--- src/rtl/axi_arbiter_n.sv ---
// N-manager to 1-subordinate AXI4 arbiter: one transaction in flight at a time,
// round-robin or fixed-priority selection, with the manager index prepended to IDs.
module axi_arbiter_n #(
    parameter int NUM_MGR      = 3,
    parameter int ADDR_W       = 32,
    parameter int DATA_W       = 32,
    parameter int ID_W         = 4,
    parameter int MODE         = 0,
    parameter int STARVE_LIMIT = 4,
    localparam int MGR_W  = (NUM_MGR > 2) ? $clog2(NUM_MGR) : 1,
    localparam int SID_W  = ID_W + MGR_W,
    localparam int STRB_W = DATA_W / 8
) (
    input  logic                      clk_i,
    input  logic                      nrst_i,
    input  logic [NUM_MGR-1:0]        m_arvalid_i,
    output logic [NUM_MGR-1:0]        m_arready_o,
    input  logic [NUM_MGR*ADDR_W-1:0] m_araddr_i,
    input  logic [NUM_MGR*ID_W-1:0]   m_arid_i,
    input  logic [NUM_MGR*8-1:0]      m_arlen_i,
    output logic [NUM_MGR-1:0]        m_rvalid_o,
    input  logic [NUM_MGR-1:0]        m_rready_i,
    output logic [DATA_W-1:0]         m_rdata_o,
    output logic [ID_W-1:0]           m_rid_o,
    output logic [1:0]                m_rresp_o,
    output logic                      m_rlast_o,
    input  logic [NUM_MGR-1:0]        m_awvalid_i,
    output logic [NUM_MGR-1:0]        m_awready_o,
    input  logic [NUM_MGR*ADDR_W-1:0] m_awaddr_i,
    input  logic [NUM_MGR*ID_W-1:0]   m_awid_i,
    input  logic [NUM_MGR*8-1:0]      m_awlen_i,
    input  logic [NUM_MGR-1:0]        m_wvalid_i,
    output logic [NUM_MGR-1:0]        m_wready_o,
    input  logic [NUM_MGR*DATA_W-1:0] m_wdata_i,
    input  logic [NUM_MGR*STRB_W-1:0] m_wstrb_i,
    input  logic [NUM_MGR-1:0]        m_wlast_i,
    output logic [NUM_MGR-1:0]        m_bvalid_o,
    input  logic [NUM_MGR-1:0]        m_bready_i,
    output logic [ID_W-1:0]           m_bid_o,
    output logic [1:0]                m_bresp_o,
    output logic                      s_arvalid_o,
    input  logic                      s_arready_i,
    output logic [ADDR_W-1:0]         s_araddr_o,
    output logic [SID_W-1:0]          s_arid_o,
    output logic [7:0]                s_arlen_o,
    input  logic                      s_rvalid_i,
    output logic                      s_rready_o,
    input  logic [DATA_W-1:0]         s_rdata_i,
    input  logic [SID_W-1:0]          s_rid_i,
    input  logic [1:0]                s_rresp_i,
    input  logic                      s_rlast_i,
    output logic                      s_awvalid_o,
    input  logic                      s_awready_i,
    output logic [ADDR_W-1:0]         s_awaddr_o,
    output logic [SID_W-1:0]          s_awid_o,
    output logic [7:0]                s_awlen_o,
    output logic                      s_wvalid_o,
    input  logic                      s_wready_i,
    output logic [DATA_W-1:0]         s_wdata_o,
    output logic [STRB_W-1:0]         s_wstrb_o,
    output logic                      s_wlast_o,
    input  logic                      s_bvalid_i,
    output logic                      s_bready_o,
    input  logic [SID_W-1:0]          s_bid_i,
    input  logic [1:0]                s_bresp_i,
    output logic [NUM_MGR-1:0]        grant_o,
    output logic                      busy_o
);

    typedef enum logic [2:0] {IDLE, RADDR, RDATA, WADDR, WDATA, WRESP} state_e;

    localparam int CNT_W = (STARVE_LIMIT > 0) ? $clog2(STARVE_LIMIT + 1) : 1;
    localparam logic [CNT_W-1:0] LIMIT = CNT_W'(STARVE_LIMIT);

    state_e             state_q, state_d;
    logic [MGR_W-1:0]   gidx_q, gidx_d, ptr_q, ptr_d, win;
    logic [CNT_W-1:0]   starve_q [NUM_MGR];
    logic [CNT_W-1:0]   starve_d [NUM_MGR];
    logic [NUM_MGR-1:0] req, gsel;
    logic               found;

    assign req     = m_arvalid_i | m_awvalid_i;
    assign gsel    = NUM_MGR'(1) << gidx_q;
    assign grant_o = (state_q == IDLE) ? '0 : gsel;
    assign busy_o  = (state_q != IDLE);

    // A starved manager only wins while it is still requesting.
    always_comb begin
        found = 1'b0;
        win   = '0;
        if (MODE == 0) begin
            for (int k = 1; k <= NUM_MGR; k++) begin
                if (!found && req[(int'(ptr_q) + k) % NUM_MGR]) begin
                    found = 1'b1;
                    win   = MGR_W'((int'(ptr_q) + k) % NUM_MGR);
                end
            end
        end else begin
            for (int i = 0; i < NUM_MGR; i++) begin
                if (!found && req[i] && starve_q[i] == LIMIT) begin
                    found = 1'b1;
                    win   = MGR_W'(i);
                end
            end
            for (int i = 0; i < NUM_MGR; i++) begin
                if (!found && req[i]) begin
                    found = 1'b1;
                    win   = MGR_W'(i);
                end
            end
        end
    end

    always_ff @(posedge clk_i or negedge nrst_i) begin
        if (!nrst_i) begin
            state_q <= IDLE;
            gidx_q  <= '0;
            ptr_q   <= MGR_W'(NUM_MGR - 1);
            for (int i = 0; i < NUM_MGR; i++) starve_q[i] <= '0;
        end else begin
            state_q  <= state_d;
            gidx_q   <= gidx_d;
            ptr_q    <= ptr_d;
            starve_q <= starve_d;
        end
    end

    always_comb begin
        state_d  = state_q;
        gidx_d   = gidx_q;
        ptr_d    = ptr_q;
        starve_d = starve_q;
        case (state_q)
            IDLE: begin
                if (found) begin
                    gidx_d  = win;
                    state_d = m_arvalid_i[win] ? RADDR : WADDR;
                    if (MODE == 0) begin
                        ptr_d = win;
                    end else begin
                        for (int i = 0; i < NUM_MGR; i++) begin
                            if (MGR_W'(i) == win)
                                starve_d[i] = '0;
                            else if (req[i] && starve_q[i] != LIMIT)
                                starve_d[i] = starve_q[i] + 1'b1;
                        end
                    end
                end
            end
            RADDR: if (m_arvalid_i[gidx_q] && s_arready_i) state_d = RDATA;
            RDATA: if (s_rvalid_i && m_rready_i[gidx_q] && s_rlast_i) state_d = IDLE;
            WADDR: if (m_awvalid_i[gidx_q] && s_awready_i) state_d = WDATA;
            WDATA: if (m_wvalid_i[gidx_q] && s_wready_i && m_wlast_i[gidx_q]) state_d = WRESP;
            WRESP: if (s_bvalid_i && m_bready_i[gidx_q]) state_d = IDLE;
            default: state_d = IDLE;
        endcase
    end

    // Routing follows the latched grantee; the index field of s_rid/s_bid is not consulted.
    always_comb begin
        m_arready_o = '0;
        m_rvalid_o  = '0;
        m_rdata_o   = '0;
        m_rid_o     = '0;
        m_rresp_o   = '0;
        m_rlast_o   = 1'b0;
        m_awready_o = '0;
        m_wready_o  = '0;
        m_bvalid_o  = '0;
        m_bid_o     = '0;
        m_bresp_o   = '0;
        s_arvalid_o = 1'b0;
        s_araddr_o  = '0;
        s_arid_o    = '0;
        s_arlen_o   = '0;
        s_rready_o  = 1'b0;
        s_awvalid_o = 1'b0;
        s_awaddr_o  = '0;
        s_awid_o    = '0;
        s_awlen_o   = '0;
        s_wvalid_o  = 1'b0;
        s_wdata_o   = '0;
        s_wstrb_o   = '0;
        s_wlast_o   = 1'b0;
        s_bready_o  = 1'b0;
        case (state_q)
            RADDR: begin
                s_arvalid_o = m_arvalid_i[gidx_q];
                s_araddr_o  = m_araddr_i[gidx_q*ADDR_W +: ADDR_W];
                s_arid_o    = {gidx_q, m_arid_i[gidx_q*ID_W +: ID_W]};
                s_arlen_o   = m_arlen_i[gidx_q*8 +: 8];
                m_arready_o = gsel & {NUM_MGR{s_arready_i}};
            end
            RDATA: begin
                m_rvalid_o = gsel & {NUM_MGR{s_rvalid_i}};
                s_rready_o = m_rready_i[gidx_q];
                m_rdata_o  = s_rdata_i;
                m_rid_o    = s_rid_i[ID_W-1:0];
                m_rresp_o  = s_rresp_i;
                m_rlast_o  = s_rlast_i;
            end
            WADDR: begin
                s_awvalid_o = m_awvalid_i[gidx_q];
                s_awaddr_o  = m_awaddr_i[gidx_q*ADDR_W +: ADDR_W];
                s_awid_o    = {gidx_q, m_awid_i[gidx_q*ID_W +: ID_W]};
                s_awlen_o   = m_awlen_i[gidx_q*8 +: 8];
                m_awready_o = gsel & {NUM_MGR{s_awready_i}};
            end
            WDATA: begin
                s_wvalid_o = m_wvalid_i[gidx_q];
                s_wdata_o  = m_wdata_i[gidx_q*DATA_W +: DATA_W];
                s_wstrb_o  = m_wstrb_i[gidx_q*STRB_W +: STRB_W];
                s_wlast_o  = m_wlast_i[gidx_q];
                m_wready_o = gsel & {NUM_MGR{s_wready_i}};
            end
            WRESP: begin
                m_bvalid_o = gsel & {NUM_MGR{s_bvalid_i}};
                s_bready_o = m_bready_i[gidx_q];
                m_bid_o    = s_bid_i[ID_W-1:0];
                m_bresp_o  = s_bresp_i;
            end
            default: ;
        endcase
    end

endmodule

--- config.mk ---
export PLATFORM = asap7
export DESIGN_NAME = axi_arbiter_n
export DESIGN_NICKNAME = d
export VERILOG_FILES = /design/src/rtl/axi_arbiter_n.sv
export SDC_FILE = /design/constraint.sdc
export NUM_CORES = 1
export LEC_CHECK = 0
export CELL_PAD_IN_SITES_DETAIL_PLACEMENT = 1
export CELL_PAD_IN_SITES_GLOBAL_PLACEMENT = 2
export CORE_AREA = 1 1 21.3 21.5
export CORNER = TC
export CTS_BUF_LIST = BUFx4_ASAP7_75t_R
export DETAILED_ROUTE_END_ITERATION = 8
export DIE_AREA = 0 0 22.3 22.5
export DONT_BUFFER_PORTS = 1
export PLACE_DENSITY_LB_ADDON = 0.05
export SKIP_CTS_REPAIR_TIMING = 1
export SLEW_MARGIN = 10
export SYNTH_ARGS = -nofsm -noshare
export SYNTH_HDL_FRONTEND = slang
export SYNTH_SLANG_ARGS = --single-unit
--- constraint.sdc ---
# times in ps, capacitances in fF
create_clock -name clk_i -period 370 [get_ports clk_i]
set_input_delay 74 -clock clk_i [delete_from_list [all_inputs] [get_ports clk_i]]
set_output_delay 74 -clock clk_i [all_outputs]
set_load 2 [all_outputs]
# After elaboration in Yosys (flattened, before gate mapping)
# Cells that the tools add are included.
# totals
regBits	7
inputBits	446
output_inout_bits	198
elab_cells	118
# classes
n_addsub	3
div	3
order_cmp	5
n_eq_ne	11
shift	9
n_mux	63
n_bitwise	6
reduce_logical	15
# ops
op	count
$shiftx A96 B8 Y32	3
$mux W32	4
$lt A32 B4 Y1 const B	3
$mod A32 B3 Y32 const B	3
$shiftx A24 B6 Y8	2
$mux W3	12
$shiftx A12 B5 Y4	3
$mux W1	23
$bmux W1 S2	10
$pmux W3 S6	1
$mux W8	2
$and A3 B3 Y3	5
$mux W2	6
$mux W4	3
$mux W6	2
$ne A2 B2 Y1 const B	6
$logic_and A1 B1 Y1	9
$add A2 B2 Y3 const B	2
$eq A3 B2 Y1 const B	2
$eq A3 B3 Y1 const B	2
$lt A2 B3 Y1 const B	2
$reduce_and A6 Y1	1
$add A2 B1 Y3 const B	1
$eq A3 B1 Y1 const B	1
other kinds (6)	7

# Depth between registers and ports, before layout
# Gate-level depths: netlist of the first run.
# depth
depth_word	17
mapped_depth	7
mapped_depth_nobuf	6

# Worst setup path after synthesis of the first run
# Ideal clock, no wire load.
# synth_timing
path_type	reg2out
startpoint	reg gidx_q[1]
endpoint	out s_araddr_o[27]
arrival_ps	247.1
required_time_ps	296.0
setup_slack_ps	48.9
path_stages_with_launch	8
path_buffers	3
path_cell_list	DFFASRHQNx1 BUFx2 BUFx2 BUFx2 AND2x2 AO21x1 AO22x1 AND2x2
# synth_between
elab_chain_cells	2
# synth_lines
item	line	rtl
from (decl)	76	logic [MGR_W-1:0] gidx_q, gidx_d, ptr_q, ptr_d, win;
from (signal assigned)	122	gidx_q <= gidx_d;
$shiftx A96 B8 Y32	189	s_araddr_o = m_araddr_i[gidx_q*ADDR_W +: ADDR_W];
$mux W32	186	case (state_q)
to (decl)	43	output logic [ADDR_W-1:0] s_araddr_o,
# No other way between the ends.

# Final worst setup path of the first run
# layout_timing
startpoint	reg gidx_q[0]
endpoint	out s_awaddr_o[12]
# layout_between
elab_chain_cells	2
# layout_lines
item	line	rtl
$shiftx A96 B8 Y32	204	s_awaddr_o = m_awaddr_i[gidx_q*ADDR_W +: ADDR_W];
$mux W32	186	
to (decl)	54	output logic [ADDR_W-1:0] s_awaddr_o,
# No other way between the ends.

==> summary.md, run 1 <==
| Metric | Value |
|---|---|
| Largest net degree at the start of global routing | `87` |
| HPWL after DPL | `3.163 mm` |
| Mapped Area | `73.82 um^2` |
| Chip Height | `22.50 um` |
| Synth area leaders | `AND2x2, AO22x1, AO21x1, BUFx2, AND3x1` |
| Share of the synthesized area in the top cell type | `36.86%` |
| M2 usage in global routing | `13.52%` |
| Crit-path max FO | `75` |
| Drt initial violations | `111` |
| Pwr Density | `17640 nW/um^2` |
| Via count | `7491` |
| Synthesized flop and latch total | `6` |
| Pint | `0.7540 mW` |
| Vias in the first global route | `7430` |
| Worst slew margin | `31.36%` |
| Switch share | `48.29%` |
| Leading area contributor after synthesis | `AND2x2` |
| CTS Sinks | `6` |
| Max Transition Viols Final | `0` |
| First drt pass iteration count | `4` |
| Sequential fraction of design power | `3.0%` |
| M3 GRT Util | `14.47%` |
| Worst vdd ir | `3799 uV` |
| GR peak layer | `M3` |
| Area growth syn-to-layout | `11.97%` |
| Max cap viols | `0` |
| Row cnt | `75` |
| CTS tree | `done` |
| Syn Inst Count | `764` |
| Path type of the worst min-delay path | `in -> async` |
| Clk pin slew, worst setup/hold paths | `12 ps` |
| Clk Latency, worst-skew pair | `45 ps` |
| Clk_skew | `1.355 ps` |
| Placer Congestion | `0.5976` |
| Crit. End Element | `output pin` |
| Clk buf depth | `2` |
| Global-route wire length before repair | `5.176 mm` |
| Clock root buffer | `BUFx4` |
| Total power | `1.458 mW` |
| Switching power | `0.7043 mW` |
| Clock share of power | `1.5%` |
| Status | `finished, violations left` |
| Drt total wl | `3.869 mm` |
| Placed Area | `74.96 um^2` |
| Share of cells above drive strength 1 | `57.63%` |
| Number of I/O pins | `644` |
| CP arrival | `337 ps` |
| Worst R2R Path Depth | `8` |
| Crit path kind | `reg -> out` |
| Min cycle time layout | `410.5 ps` |
| Sequential element share of the synthesized area | `3.081%` |
| WP data required | `296 ps` |
| Post-route DRC | `0` |
| # diodes | `0` |
| Total CTS buffers | `3` |
| Top FF cell, synth | `DFFASRHQNx1` |
| R2R Setup Slk | `10 ps` |
| Comb power frac | `95.5%` |
| CTS H-Tree Depth | `1` |
| Failing checks | `setup timing` |
| Post-Syn Area per Cell | `0.09662 um^2` |
| Core Util, Final | `20.16%` |
| Fin area | `82.65 um^2` |
| Fin worst setup slack | `-40.51 ps` |
| Final ANT Viol Nets | `0` |
| Die width | `22.30 um` |
| WHS | `4.366 ps` |
| RSZ-0062 raised after global routing | `true` |
| Starting Density | `18.00%` |
| DR vias/cell | `8.474` |
| Peak Freq | `2436 MHz` |
| Avg WL per Cell | `4.377 um` |
| Nets | `1182` |
| Fin crit share | `110.9%` |
| Gr ovfl total | `0` |
| Launching point of the worst reg2reg path | `gidx_q[0]` |
| Worst setup SP type | `flop` |
| RR Endpoint | `state_q[1]` |
| LEAKAGE | `75.36 nW` |
| Port buffer count | `0` |
| Yosys cell types | `35` |
| M4 Resource Use GR | `7.789%` |
| Hold Vio Cnt, Final | `0` |
| Synth Warn # | `1` |
| CORE AREA | `410.1 um^2` |
| Post-synth ARST share | `100.0%` |
| Die Area | `501.8 um^2` |
| Slew @ Worst Pin | `219.7 ps` |
| Final setup viols | `63` |
| GRT Overall Usage | `8.436%` |
==> flip-flops by register name, summed over array words and instances (netlist names) <==
name and cells:
gidx_q 2, ptr_q 1, state_q 3
==> power by group through the flow <==
stage | sequential [mW] | clock (mW) | combinational (mW)
2_1_floorplan | 0.0396 | 0 | 1.09
3_3_place_gp | 0.0463 | 0 | 1.19
3_5_place_dp | 0.0461 | 0 | 1.20
4_1_cts | 0.0459 | 0.0216 | 1.21
5_1_grt | 0.0453 | 0.0223 | 1.47
6_report | 0.0444 | 0.0213 | 1.39
==> per-layer routing <==
layer | wire [um] | up-vias
M5 | 556 | 4
M1 | - | 2613
M6 | 0 | 0
M2 | 1144 | 3673
M4 | 662 | 387
M7 | 0 | -
M3 | 1505 | 814
==> cells in the mapped netlist, types with 2 or more instances <==
| cell | instances |
|---|---|
| AND2x2 | 311 |
| AO21x1 | 141 |
| AO22x1 | 125 |
| BUFx2 | 78 |
| AND3x1 | 27 |
| INVx1 | 12 |
| AND4x1 | 10 |
| NAND2x1 | 7 |
| DFFASRHQNx1 | 6 |
| OR3x1 | 6 |
| OAI21x1 | 5 |
| OA211x2 | 4 |
| OR2x2 | 3 |
| AOI21x1 | 2 |
| BUFx3 | 2 |
| BUFx4f | 2 |
| INVx2 | 2 |
| INVx3 | 2 |
| NAND3x1 | 2 |
| NOR2x1 | 2 |
==> worst max-delay path by stage <==
stage	from	to	slack [ps]	cells after the start
after floorplan	gidx_q[1]	s_araddr_o[27]	49	7
after global placement	gidx_q[1]	s_awlen_o[7]	28	6
after detailed placement	gidx_q[1]	s_awlen_o[7]	28	6
after CTS	gidx_q[1]	s_awlen_o[7]	-24	6
after global routing	gidx_q[0]	s_awaddr_o[12]	-44	5
final	gidx_q[0]	s_awaddr_o[12]	-41	5
==> critical path, stage by stage (launching register included) <==
cell	delay [ps]
DFFASRHQNx1	68
INVx3	22
AND2x4	27
BUFx16f	22
AO22x1	55
AND2x2	26
==> through the flow <==
step,instances,setup TNS (ps),setup slack [ps]
6_report,884,-1580,-40.51
5_1_grt,884,-2282,-44.33
4_1_cts,862,-1250,-23.91
3_5_place_dp,859,0,28.25
3_3_place_gp,859,0,27.79
2_1_floorplan,769,0,48.92
==> cells in the final DEF, fill, tap and decap left out, types with 3 or more instances in the layout <==
| cell | n |
|---|---|
| BUFx6f | 7 |
| AND3x1 | 24 |
| BUFx4f | 3 |
| AND2x2 | 267 |
| OAI21x1 | 5 |
| DFFASRHQNx1 | 6 |
| AO21x1 | 141 |
| BUFx3 | 22 |
| NAND2x1 | 7 |
| OA211x2 | 4 |
| BUFx12f | 10 |
| INVx3 | 3 |
| AND2x4 | 44 |
| OR2x2 | 3 |
| BUFx4 | 3 |
| TIEHIx1 | 6 |
| OR3x1 | 6 |
| AND4x1 | 10 |
| INVx1 | 11 |
| AO22x2 | 42 |
| AO22x1 | 83 |
==> final cells by class <==
class                           count  area [um^2]
Timing Repair Buffer               45        6.634
Fill cell                        2059        327.4
Sequential cell                     6        2.274
Tap cell                          150        4.374
Inverter                           16       0.9040
Multi-Input combinational cell    658        67.90
Tie cell                            6       0.2624
Clock buffer                        3       0.3062
==> cell families after synthesis <==
| logic type | count (synthesis) | synth area share (%) |
|---|---|---|
| other cells | 1 | 0.05925 |
| flops | 6 | 3.081 |
| buf+inv | 99 | 9.520 |
| simple gates | 372 | 44.60 |
| compound gates | 285 | 42.52 |
| xor+xnor | 1 | 0.2173 |
Power figures use the tool's default switching activity.
==> run 2: changes to the inputs <==
PLACE_DENSITY_LB_ADDON = 0.08   (was 0.05)
==> summary.md, run 2 (synthesis results as in run 1) <==
| Metric | Value |
|---|---|
| Largest net degree at the start of global routing | `92 (was 87)` |
| Largest registers | `state_q (3), gidx_q (2), ptr_q (1) (unchanged)` |
| Most frequent cells in the layout | `AND2x2, AO21x1, AO22x1 (unchanged)` |
| Fin crit share | `102.4% (was 110.9%)` |
| Max cap viols | `0 (unchanged)` |
| RSZ-0062 raised after global routing | `true (unchanged)` |
| Clk pin slew, worst setup/hold paths | `13 ps (was 12 ps)` |
| Drt initial violations | `105 (was 111)` |
| Nets | `1186 (was 1182)` |
| CTS tree | `done (unchanged)` |
| Via count | `7534 (was 7491)` |
| CP arrival | `305 ps (was 337 ps)` |
| Avg WL per Cell | `4.561 um (was 4.377 um)` |
| GRT Overall Usage | `8.607% (was 8.436%)` |
| Path type of the worst min-delay path | `in -> async (unchanged)` |
| CTS Sinks | `6 (unchanged)` |
| Gr ovfl total | `0 (unchanged)` |
| Drt total wl | `4.050 mm (was 3.869 mm)` |
| Filler Cell Count | `2040 (was 2059)` |
| Share of cells above drive strength 1 | `51.90% (was 57.63%)` |
| Row cnt | `75 (unchanged)` |
| HPWL after DPL | `3.278 mm (was 3.163 mm)` |
| # diodes | `0 (unchanged)` |
| Placed Area | `75.01 um^2 (was 74.96 um^2)` |
| Number of I/O pins | `644 (unchanged)` |
| DR vias/cell | `8.484 (was 8.474)` |
| Final ANT Viol Nets | `0 (unchanged)` |
| Min cycle time layout | `378.8 ps (was 410.5 ps)` |
| Crit-path leading delay family | `buffers and inverters (was flip-flops)` |
| Crit-path max FO | `35 (was 75)` |
| Largest reg by FF count | `state_q (unchanged)` |
| Hold Vio Cnt, Final | `0 (unchanged)` |
| CTS H-Tree Depth | `1 (unchanged)` |
| Pwr Density | `17700 nW/um^2 (was 17640 nW/um^2)` |
| Slew @ Worst Pin | `112.3 ps (was 219.7 ps)` |
| Critical Path Slowest Stage Cell | `DFFASRHQNx1 (unchanged)` |
| Crit. End Element | `output pin (unchanged)` |
| Vias in the first global route | `7323 (was 7430)` |
| First drt pass iteration count | `4 (unchanged)` |
| Fin worst setup slack | `-8.781 ps (was -40.51 ps)` |
| Fin area | `81.12 um^2 (was 82.65 um^2)` |
| Max Transition Viols Final | `0 (unchanged)` |
| WP data required | `296 ps (about the same)` |
| Crit path kind | `reg -> out (unchanged)` |
| Non-Filler Instances | `888 (was 884)` |
| Die width | `22.30 um (unchanged)` |
| Failing checks | `setup timing (unchanged)` |
| Port buffer count | `0 (unchanged)` |
| Clk_skew | `1.629 ps (was 1.355 ps)` |
| Global-route wire length before repair | `5.225 mm (was 5.176 mm)` |
| Buffers & Inverters on Critical Path | `4 (was 2)` |
| Final setup viols | `23 (was 63)` |
| Post-route DRC | `0 (unchanged)` |
| LEAKAGE | `72.27 nW (was 75.36 nW)` |
| Peak Freq | `2640 MHz (was 2436 MHz)` |
| Most used cell, CP | `BUFx10` |
| Worst vdd ir | `6153 uV (was 3799 uV)` |
| Clock root buffer | `BUFx4 (unchanged)` |
| Setup Total Neg Slack | `-100.9 ps (was -1580 ps)` |
| Commonest non-fill, non-tap cell in the layout | `AND2x2 (unchanged)` |
| Worst slew margin | `64.90% (was 31.36%)` |
| Total CTS buffers | `3 (unchanged)` |
| Area growth syn-to-layout | `9.895% (was 11.97%)` |
| Clk buf depth | `2 (unchanged)` |
| Chip Height | `22.50 um (unchanged)` |
| # placed instances | `859 (unchanged)` |
| Placer Congestion | `0.5956 (was 0.5976)` |
| Clk Latency, worst-skew pair | `46 ps (was 45 ps)` |
| CORE AREA | `410.1 um^2 (unchanged)` |
| Starting Density | `18.00% (unchanged)` |
| Die Area | `501.8 um^2 (unchanged)` |
| Worst setup SP type | `flop (unchanged)` |
| Crit-path max cell delay | `62 ps (was 68 ps)` |
| Status | `finished, violations left (unchanged)` |
| Max reg flops | `3 (unchanged)` |
| Critical path cell sequence | `BUFx10, BUFx6f, INVx11, BUFx10, AO21x1, AO22x1, AND2x2 (was INVx3, AND2x4, BUFx16f, AO22x1, AND2x2)` |
run 2: changes by cell type in the layout (fill, tap and decap cells not counted), moves of 3 or more:
cell,delta
AO22x1,+41
AO22x2,-41
AND2x2,+36
AND2x4,-36
BUFx3,-7
AND3x1,+3
BUFx10,+3
BUFx6f,+3
BUFx8,+3
run 2: final timing paths:
check                                 to  slack, ps      startpoint  cells past startpoint
max                        s_awaddr_o[0]         -9       gidx_q[1]                      7
max reg2reg                   state_q[1]         24       gidx_q[1]                      9
min in group clk_i             gidx_q[0]         38  m_arvalid_i[1]                      2
max in group asynchronous       ptr_q[1]        334          nrst_i                      1
min reg2reg                   state_q[2]         70      state_q[2]                      1
min                            gidx_q[0]          3          nrst_i                      0
run 2: layout make-up:
| cell class | count | area [um^2] | share of cell area (%) |
|---|---|---|---|
| Inverter | 16 | 0.9331 | 1.150 |
| Tie cell | 6 | 0.2624 | 0.3235 |
| Tap cell | 150 | 4.374 | 5.392 |
| Sequential cell | 6 | 2.274 | 2.804 |
| Timing Repair Buffer | 49 | 8.019 | 9.885 |
| Multi-Input combinational cell | 658 | 64.95 | 80.07 |
| Clock buffer | 3 | 0.3062 | 0.3774 |
run 2: power by group:
group,leakage [nW],switching (mW),internal (mW)
logic,70.9,0.677,0.689
clock network,0.358,0.00767,0.0145
registers,0.996,0.0171,0.0313
total,72.3,0.701,0.734
run 2: metal layers:
layer / part of all wire, % / routed length, um / GRT usage, %
M5: 12 / 503 / 6.275
M7: 0 / 0 / 0
M4: 18 / 724 / 8.042
M3: 40 / 1611 / 15.02
M2: 30 / 1210 / 13.84
M6: 0 / 0 / 0
run 2: metrics by stage:
step | util [%] | total power [mW] | hold slack [ps] | setup WS, ps
2_1_floorplan | - | 1.133 | 47.33 | 48.92
3_3_place_gp | 18.29 | 1.246 | 49.28 | 18.04
3_5_place_dp | 18.29 | 1.260 | 49.42 | 11.28
4_1_cts | 18.37 | 1.285 | -1.614 | -39.88
5_1_grt | 19.78 | 1.514 | 1.352 | -13.01
6_report | 19.78 | 1.436 | 3.118 | -8.781
run 2: worst reg2reg max path, delay by kind of cell, from the launching register on:
family,cells,stage delay [ps]
buffers and inverters,4,100
AO/OA/AOI/OAI,3,85
AND/OR/NAND/NOR,2,79
flip-flops,1,64
